--- src/rtl/vga_vline_sched_if.sv ---
// Host descriptor write port and drawn-line outputs of the vertical-line scheduler.
interface vga_vline_sched_if #(
  parameter int AW = 4
);
  logic          cfg_we;
  logic [AW-1:0] cfg_addr;
  logic          cfg_en;
  logic [9:0]    cfg_x;
  logic [9:0]    cfg_y0;
  logic [9:0]    cfg_y1;
  logic [4:0]    cfg_colour;
  logic [1:0]    cfg_dot_mode;
  logic [9:0]    vl_x;
  logic [9:0]    vl_y0;
  logic [9:0]    vl_y1;
  logic [4:0]    vl_colour;
  logic [1:0]    vl_dot_mode;

  modport master (
    output cfg_we, cfg_addr, cfg_en, cfg_x, cfg_y0, cfg_y1, cfg_colour, cfg_dot_mode,
    input  vl_x, vl_y0, vl_y1, vl_colour, vl_dot_mode
  );

  modport slave (
    input  cfg_we, cfg_addr, cfg_en, cfg_x, cfg_y0, cfg_y1, cfg_colour, cfg_dot_mode,
    output vl_x, vl_y0, vl_y1, vl_colour, vl_dot_mode
  );
endinterface

--- src/rtl/vga_vline_sched.sv ---
// Time-shares one vga_vline unit across a descriptor table: N_ENTRIES-cycle scan per line,
// then registered presentation of active entries; no backpressure. VGA_VLINE_SCHED_STATS_EN adds drop_cnt.
module vga_vline_sched #(
  parameter int N_ENTRIES = 16,
  parameter int AW        = 4
) (
  input  logic              clk,
  input  logic              rst_n,
  input  logic [9:0]        pix_x,
  input  logic [9:0]        pix_y,
  input  logic              line_start,
  input  logic              frame_start,
  vga_vline_sched_if.slave  bus,
  output logic              sched_busy,
`ifdef VGA_VLINE_SCHED_STATS_EN
  output logic [15:0]       drop_cnt,
`endif
  output logic              scan_overrun
);

  typedef struct packed {
    logic [9:0] x;
    logic [9:0] y0;
    logic [9:0] y1;
    logic [4:0] colour;
    logic [1:0] dot_mode;
  } line_t;

  typedef struct packed {
    logic  en;
    line_t ln;
  } desc_t;

  localparam logic [1:0] IDLE = 2'd0;
  localparam logic [1:0] SCAN = 2'd1;
  localparam logic [1:0] DRAW = 2'd2;

  localparam line_t IDLE_LINE = '{x: 10'h3FF, y0: 10'd0, y1: 10'd0, colour: 5'd0, dot_mode: 2'd0};

  desc_t         shadow [N_ENTRIES];
  desc_t         live   [N_ENTRIES];
  line_t         act    [N_ENTRIES];

  logic [1:0]    state;
  logic [9:0]    ly;
  logic [AW-1:0] idx;
  logic [AW:0]   act_cnt;
  logic [AW:0]   ptr;
  line_t         vl;

  desc_t         cur;
  logic          hit;
  logic          last;
  logic [AW:0]   act_cnt_nxt;
  line_t         first_line;
  logic [AW:0]   ptr_nxt;
  line_t         next_line;
  logic          advance;

  assign cur         = live[idx];
  assign hit         = cur.en && (cur.ln.y0 <= ly) && (ly <= cur.ln.y1);
  assign last        = (idx == AW'(N_ENTRIES - 1));
  assign act_cnt_nxt = act_cnt + {{AW{1'b0}}, hit};
  // The final scanned entry may land in act[0] on the same edge that DRAW loads it.
  assign first_line  = (act_cnt == '0) ? cur.ln : act[0];
  assign ptr_nxt     = ptr + 1'b1;
  assign next_line   = (ptr_nxt < act_cnt) ? act[ptr_nxt[AW-1:0]] : IDLE_LINE;
  assign advance     = (state == DRAW) && (ptr < act_cnt) && (pix_x >= vl.x);

  assign sched_busy      = (state == SCAN);
  assign bus.vl_x        = vl.x;
  assign bus.vl_y0       = vl.y0;
  assign bus.vl_y1       = vl.y1;
  assign bus.vl_colour   = vl.colour;
  assign bus.vl_dot_mode = vl.dot_mode;

  always_ff @(posedge clk or negedge rst_n) begin
    if (!rst_n) begin
      for (int i = 0; i < N_ENTRIES; i++) begin
        shadow[i] <= '0;
        live[i]   <= '0;
      end
    end else begin
      // Live copy takes the shadow as it stood before any same-cycle host write.
      if (frame_start) begin
        for (int i = 0; i < N_ENTRIES; i++) live[i] <= shadow[i];
      end
      if (bus.cfg_we) begin
        shadow[bus.cfg_addr] <= '{en: bus.cfg_en,
                                  ln: '{x: bus.cfg_x, y0: bus.cfg_y0, y1: bus.cfg_y1,
                                        colour: bus.cfg_colour, dot_mode: bus.cfg_dot_mode}};
      end
    end
  end

  always_ff @(posedge clk) begin
    if ((state == SCAN) && !line_start && hit) act[act_cnt[AW-1:0]] <= cur.ln;
  end

  always_ff @(posedge clk or negedge rst_n) begin
    if (!rst_n) begin
      state        <= IDLE;
      ly           <= '0;
      idx          <= '0;
      act_cnt      <= '0;
      ptr          <= '0;
      vl           <= IDLE_LINE;
      scan_overrun <= 1'b0;
    end else begin
      case (state)
        IDLE: begin
          if (line_start) begin
            state   <= SCAN;
            ly      <= pix_y;
            idx     <= '0;
            act_cnt <= '0;
          end
        end
        SCAN: begin
          if (line_start) begin
            ly           <= pix_y;
            idx          <= '0;
            act_cnt      <= '0;
            scan_overrun <= 1'b1;
          end else begin
            act_cnt <= act_cnt_nxt;
            if (last) begin
              state <= DRAW;
              ptr   <= '0;
              vl    <= (act_cnt_nxt == '0) ? IDLE_LINE : first_line;
            end else begin
              idx <= idx + 1'b1;
            end
          end
        end
        DRAW: begin
          if (line_start) begin
            state   <= SCAN;
            ly      <= pix_y;
            idx     <= '0;
            act_cnt <= '0;
            vl      <= IDLE_LINE;
          end else if (advance) begin
            ptr <= ptr_nxt;
            vl  <= next_line;
          end
        end
        default: state <= IDLE;
      endcase
    end
  end

`ifdef VGA_VLINE_SCHED_STATS_EN
  always_ff @(posedge clk or negedge rst_n) begin
    if (!rst_n) begin
      drop_cnt <= '0;
    end else if (frame_start) begin
      drop_cnt <= '0;
    end else if (advance && (pix_x > vl.x) && (drop_cnt != 16'hFFFF)) begin
      drop_cnt <= drop_cnt + 16'd1;
    end
  end
`endif

endmodule

--- src/flat_wrapper.sv ---
// flat-port wrapper written by rule: the top's interface ports become plain ports
module vga_vline_sched_flat 
#(
  parameter int N_ENTRIES = 16,
  parameter int AW        = 4
)
  (clk, rst_n, pix_x, pix_y, line_start, frame_start, sched_busy, scan_overrun, bus_cfg_we, bus_cfg_addr, bus_cfg_en, bus_cfg_x, bus_cfg_y0, bus_cfg_y1, bus_cfg_colour, bus_cfg_dot_mode, bus_vl_x, bus_vl_y0, bus_vl_y1, bus_vl_colour, bus_vl_dot_mode);
  vga_vline_sched_if #(.AW(AW)) bus_i ();
  input  logic clk;
  input  logic rst_n;
  input  logic [9:0] pix_x;
  input  logic [9:0] pix_y;
  input  logic line_start;
  input  logic frame_start;
  output logic sched_busy;
  output logic scan_overrun;
  input wire logic [$bits(bus_i.cfg_we)-1:0] bus_cfg_we;
  input wire logic [$bits(bus_i.cfg_addr)-1:0] bus_cfg_addr;
  input wire logic [$bits(bus_i.cfg_en)-1:0] bus_cfg_en;
  input wire logic [$bits(bus_i.cfg_x)-1:0] bus_cfg_x;
  input wire logic [$bits(bus_i.cfg_y0)-1:0] bus_cfg_y0;
  input wire logic [$bits(bus_i.cfg_y1)-1:0] bus_cfg_y1;
  input wire logic [$bits(bus_i.cfg_colour)-1:0] bus_cfg_colour;
  input wire logic [$bits(bus_i.cfg_dot_mode)-1:0] bus_cfg_dot_mode;
  output wire logic [$bits(bus_i.vl_x)-1:0] bus_vl_x;
  output wire logic [$bits(bus_i.vl_y0)-1:0] bus_vl_y0;
  output wire logic [$bits(bus_i.vl_y1)-1:0] bus_vl_y1;
  output wire logic [$bits(bus_i.vl_colour)-1:0] bus_vl_colour;
  output wire logic [$bits(bus_i.vl_dot_mode)-1:0] bus_vl_dot_mode;
  assign bus_i.cfg_we = bus_cfg_we;
  assign bus_i.cfg_addr = bus_cfg_addr;
  assign bus_i.cfg_en = bus_cfg_en;
  assign bus_i.cfg_x = bus_cfg_x;
  assign bus_i.cfg_y0 = bus_cfg_y0;
  assign bus_i.cfg_y1 = bus_cfg_y1;
  assign bus_i.cfg_colour = bus_cfg_colour;
  assign bus_i.cfg_dot_mode = bus_cfg_dot_mode;
  assign bus_vl_x = bus_i.vl_x;
  assign bus_vl_y0 = bus_i.vl_y0;
  assign bus_vl_y1 = bus_i.vl_y1;
  assign bus_vl_colour = bus_i.vl_colour;
  assign bus_vl_dot_mode = bus_i.vl_dot_mode;
  vga_vline_sched #(.N_ENTRIES(N_ENTRIES), .AW(AW)) u_core (.clk(clk), .rst_n(rst_n), .pix_x(pix_x), .pix_y(pix_y), .line_start(line_start), .frame_start(frame_start), .bus(bus_i), .sched_busy(sched_busy), .scan_overrun(scan_overrun));
endmodule
--- config.mk ---
export PLATFORM = ihp-sg13g2
export DESIGN_NAME = vga_vline_sched_flat
export DESIGN_NICKNAME = d
export VERILOG_FILES = /design/src/rtl/vga_vline_sched_if.sv /design/src/rtl/vga_vline_sched.sv /design/src/flat_wrapper.sv
export SDC_FILE = /design/constraint.sdc
export NUM_CORES = 2
export LEC_CHECK = 0
export ABC_AREA = 1
export BUFFER_PORTS_ARGS = -buffer_cell sg13g2_buf_1
export CORE_ASPECT_RATIO = 0.7
export CORE_MARGIN = 30
export CORE_UTILIZATION = 25
export CTS_CLUSTER_SIZE = 8
export DETAILED_ROUTE_END_ITERATION = 7
export SLEW_MARGIN = 5
export SYNTH_ARGS = -nofsm -noshare
export SYNTH_HDL_FRONTEND = slang
export SYNTH_SLANG_ARGS = --single-unit
export TNS_END_PERCENT = 30
--- constraint.sdc ---
create_clock -name clk -period 2.42 [get_ports clk]
set_input_delay 0.484 -clock clk [delete_from_list [all_inputs] [get_ports clk]]
set_output_delay 0.484 -clock clk [all_outputs]
set_load 0.05 [all_outputs]
After elaboration in Yosys (flattened, before gate mapping)
Memory sizes are Yosys's and may differ from the RTL's.
Index checks and enable logic that the tools add are counted.

cells by class
  $add $sub $neg = 3
  order comparisons = 8
  eq/ne operators = 10
  mux-type cells = 32
  bitwise logic cells = 2
  reduce and logical (&&, ||, !) cells = 22

operators by type and width
  cell                                                       count
  bitwise mux 608 bit                                        1
  two-way mux 37 bit                                         7
  binary-select mux 38 bit (select 4 bit)                    1
  demux 38 bit (select 4 bit)                                1
  two-way mux 38 bit                                         3
  one-hot mux 37 bit (2 select lines)                        1
  two-way mux 5 bit                                          6
  less-or-equal comparator 10 bit                            2
  one-hot mux 5 bit (2 select lines)                         2
  two-way mux 4 bit                                          3
  greater-or-equal comparator 10 bit                         1
  greater-or-equal comparator 5 bit (second input constant)  2
  logical NOT 5 bit                                          2
  < comparator 5 bit                                         2
  NOT 4 -> 5 bit                                             2
  one-hot mux 4 bit (2 select lines)                         1
  logical AND 1 bit                                          7
  two-way mux 2 bit                                          3
  != test 2 x 1 -> 1 bit (second input constant)             3
  AND reduction 2 bit                                        3
  AND reduction 3 bit                                        2
  adder 5 x 1 -> 5 bit                                       1
  adder 5 x 1 -> 5 bit (second input constant)               1
  < comparator 5 x 1 -> 1 bit (second input constant)        1
  other kinds (16)                                           19

storage, ports and cells
  flip-flop bits (word level) = 1280
  RAM bits = 592
  word-level logic and storage cells = 281
  memories kept = 1

memories
  memory      depth  bits a word  rd ports  clocked after memory_dff  write ports  RTL line               RTL
  u_core.act  16     37           2         0                         1            vga_vline_sched.sv:42  line_t act [N_ENTRIES];

Logic depth before layout (Yosys ltp)
  depth in word-level cells = 13
  gate-level depth with buffers = 29
  mapped depth without buffers = 24

Worst setup path after synthesis
Ideal clock, no wire load.

  path type = register to register
  from = reg u_core.idx[0]
  to = mem u_core.act[10][3] (netlist name)
  library setup time = 0.123 ns
  arrival time = 1.953 ns
  required time = 2.297 ns
  slack = 0.344 ns
  stages on the path, launching flop included = 25
  period minus slack after synthesis = 2.076 ns
  path through = dfrbpq_1 > buf_16 > nand2_2 > inv_4 > buf_16 > buf_16 > buf_8 > a22oi_1 > a21oi_1 > nand2b_1 > nand2_1 > buf_8 > inv_1 > a22oi_1 > nand2_2 > nand2b_2 > nand2_2 > nor2_2 > nand2_2 > nor3_2 > nand2_2 > buf_8 > buf_16 > nand2_1 > o21ai_1

between the ends
  longest elaborated chain between the ends = 10
  elaborated cells on any way between the ends = 11
  those cells by class = order compare (2); mux (5); bitwise (1); reduce/logical (3)

ends and longest elaborated chain
  what                                                     RTL line                RTL
  from (decl)                                              vga_vline_sched.sv:46   logic [AW-1:0] idx;
  from (signal assigned)                                   vga_vline_sched.sv:132  idx <= idx + 1'b1;
  NOT 4 -> 5 bit (not written as such) *                   vga_vline_sched.sv:60   assign cur = live[idx];
  binary-select mux 38 bit (select 4 bit) *                vga_vline_sched.sv:60
  two-way mux 38 bit (not written as such) * (2 in a row)  vga_vline_sched.sv:60
  less-or-equal comparator 10 bit                          vga_vline_sched.sv:61   assign hit = cur.en && (cur.ln.y0 <= ly) && (ly <= cur.ln.y1);
  logical AND 1 bit (2 in a row)                           vga_vline_sched.sv:61
  logical AND 1 bit                                        vga_vline_sched.sv:97   if ((state == SCAN) && !line_start && hit) act[act_cnt[AW-1:0]] <= cur.ln;
  two-way mux 1 bit                                        vga_vline_sched.sv:97
  two-way mux 1 bit (not written as such)                  vga_vline_sched.sv:97
  to (decl)                                                vga_vline_sched.sv:42

Mark *: on every way between the ends. The rest lies on a longest branch, timed or not. The select of a mux whose other input is x is not followed.

Final worst setup path
  from = reg u_core.idx[0]
  to = mem u_core.act[1][1] (netlist name)

The elaborated chain is that of the path after synthesis.

==> summary.md <==
| Metric | Value |
|---|---|
| Die area | 707000 µm² |
| N_taps | 0 |
| CP max stage cell | dfrbpq_2 |
| Count of different cell masters after synthesis | 34 |
| Top FF cell, synth | dfrbpq_1 |
| Vias in the first global route | 66700 |
| Arr. time, crit path | 2.89 ns |
| Vias | 63900 |
| Die height | 713 µm |
| Number of fill cells | 38800 |
| Most used cell along the critical path | nand2_2 |
| CTS sink cnt | 1872 |
| Final wirelength | 358000 µm |
| Peak supply drop | 16.8 mV |
| Top cells by area, synth | dfrbpq_1 60%, o21ai_1 9.1%, nand2_1 7.0% |
| Area after DPL | 165000 µm² |
| Setup ws final | -0.191 ns |
| Gr usage total | 6.28% |
| FMAX | 383 MHz |
| Final slew viol count | 0 |
| Drt drc | 0 |
| GP Congestion | 0.460 |
| Largest net degree at the start of global routing | 9 |
| Clock Tree Root | buf_16 |
| Setup tns final | -53.78 ns |
| Final Hold Vio Count | 0 |
| Longest Clk Path Bufs | 4 |
| Min-Delay Path Class | primary input to flop |
| Antenna viol nets, final | 0 |
| Ports | 106 |
| Area share of the largest cell type after synthesis | 60.3% |
| # rows | 172 |
| Register clock-pin slew on the reported worst setup and hold paths | 0.02 ns |
| Pre-CTS WS | -0.685 ns |
| WP data required | 2.70 ns |
| Most frequent cells in the layout | 1870 x dfrbpq_1, 1529 x o21ai_1, 1411 x nand2_1 |
| Power density over cell area | 475 nW/µm² |
| First-pass GRT wire length | 519000 µm |
| Slew @ Worst Pin | 0.437 ns |
| Failing checks | negative setup slack |
| Hold_buf cts | 0 |
| Die Wd | 992 µm |
| Drt via density | 6.26 |
| Wirelength per Cell | 35.1 µm |
| Max cap viols | 0 |
| WS Path Type | flop to flop |
| Final setup vio count | 590 |
| Max-fanout violation count | 0 |
| Critical Path End Type | flop |
| Most common cell after layout, fill and taps aside | dfrbpq_1 |
| Post-Route Skew | 0.0202 ns |
| Synth Instances | 8178 |
| Reg area | 91700 µm² |
| IO Port Bufs | 105 |
| Layout Cells excl Fill | 10200 |
| Yosys warning total | 1 |
| Remaining global-route overflow | 0 |
| Setup crit start kind | flop |
| Register area share after synthesis | 60.3% |
| Status | finished with violations |
| DRT iter0 DRCs | 2965 |
| Design Area, Final | 184000 µm² |
| Initial antenna violation count | 4 |
| Worst relative slew slack | 82.6% |
| Tot Pwr | 87.6 mW |
| Fin nets | 10300 |
| Starting Density | 25.1% |
| Period utilization | 108% |
| RSZ-0062 raised after global routing | true |
| Htree depth | 6 |
| First-pass iteration count of the detailed router | 5 |
| Tmin final | 2.61 ns |
| Critical-path maximum fanout | 7 |
| Post-synth top area cell | dfrbpq_1 |
| Cell Count Post-Placement | 9773 |
| Area Overhead vs Synth | 21.2% |
| Layout cell share with drive strength beyond 1 | 14.1% |
| CORE AREA | 606000 µm² |
| FF+latch count, synth | 1872 |
| CTS tree | done |
| Slowest stage delay, CP | 0.27 ns |
| Cell Area, Synth | 152000 µm² |
| Multi-input logic area | 49300 µm² |
| Final HPWL DP | 274000 µm |
| Syn Area/Cell | 18.6 µm² |
| Num CTS Buffers | 307 |
| Clk Latency, worst-skew pair | 0.43 ns |
| Pleak | 27700 nW |
kinds of logic (layout without fill, tap and decap cells):
logic type | count (synthesis) | count (layout) | synth area share, %
AOI/OAI and AO/OA | 2331 | 2331 | 14.5
xor gates and xnor gates | 5 | 5 | 0.0477
buffers and inverters | 1085 | 2529 | 7.52
DFF | 1872 | 1872 | 60.3
muxes | 371 | 371 | 4.43
other | 1 | 593 | 0.00477
and+or+nand+nor | 2513 | 2513 | 13.2
cells in the mapped netlist (19+ instances only):
master            n
buf_8            82
nor2_1          344
a21oi_1         408
buf_2            42
nand3_1         358
o21ai_1        1529
nor3_1           19
buf_16           56
mux2_1          371
inv_1           365
dfrbpq_1       1872
nand2_2         279
a221oi_1         42
buf_1           439
a22oi_1         335
buf_4            60
dlygate4sd2_1    30
nand2_1        1460
worst max-delay path: cells and delay by family (launching register included):
kind	cells	cell delay, ns
buffers and inverters	8	0.87
AO/OA/AOI/OAI	3	0.29
flip-flops	1	0.27
AND/OR/NAND/NOR	14	1.04
cell type report:
class / count / area share [%]
tie cells: 592 / 2.33
flip-flops and latches: 1872 / 49.7
repair buffers: 1824 / 11.9
multi-input cells: 5220 / 26.8
inverters: 376 / 1.14
diodes: 1 / 0.00295
clock buffers: 329 / 8.09
path summary, 6_finish.rpt:
kind                                                  from                              end  slack, ns  cells after the start
min                                      bus_cfg_colour[4]    u_core.shadow[44]$_DFFE_PN0P_       0.25                      3
min in group asynchronous                            rst_n   u_core.shadow[252]$_DFFE_PN0P_       0.63                      1
min reg2reg                u_core.scan_overrun$_DFFE_PN0P_  u_core.scan_overrun$_DFFE_PN0P_       0.28                      1
max reg2reg                      u_core.idx[0]$_DFFE_PN0P_       u_core.act[1][1]$_DFFE_PP_      -0.19                     25
max                              u_core.idx[0]$_DFFE_PN0P_       u_core.act[1][1]$_DFFE_PP_      -0.19                     25
max in group asynchronous                            rst_n     u_core.live[477]$_DFFE_PN0P_       0.92                      7
through the flow:
stage,utilization (%),hold slack [ns]
CTS,30.2,0.0488
global placement,27.2,0.272
floorplan,-,0.267
global route,30.4,0.0966
detailed placement,27.2,0.275
finish,30.4,0.249
sequential cells by signal (all words and copies together) (netlist names):
signal                  cells
u_core.ly                  10
u_core.bus.vl_dot_mode      2
u_core.live               608
u_core.bus.vl_x            10
u_core.idx                  4
u_core.scan_overrun         1
u_core.bus.vl_y1           10
u_core.ptr                  5
u_core.state                2
u_core.act                592
u_core.shadow             608
u_core.bus.vl_y0           10
u_core.bus.vl_colour        5
u_core.act_cnt              5
what timing repair did:
action | CTS | global route
pin swaps | 58 | 41
resized for setup | 265 | 121
setup endpoints to repair | 632 | 632
setup buffers | 90 | 38
metal layers:
metal	track usage, %	vias up	wire (µm)	part of all wire (%)
Metal4	0.0436	10	7110	2.0
Metal2	12.9	30100	163000	46
Metal5	0	-	62	0.017
Metal1	-	32700	-	-
Metal3	12.2	1105	188000	52
power breakdown:
group	internal (mW)	switching [mW]	total, mW
registers	48.1	1.69	49.8
clock network	19.8	9.88	29.7
logic	3.41	4.73	8.14
total	71.2	16.3	87.6
(Power assumes the default switching activity.)
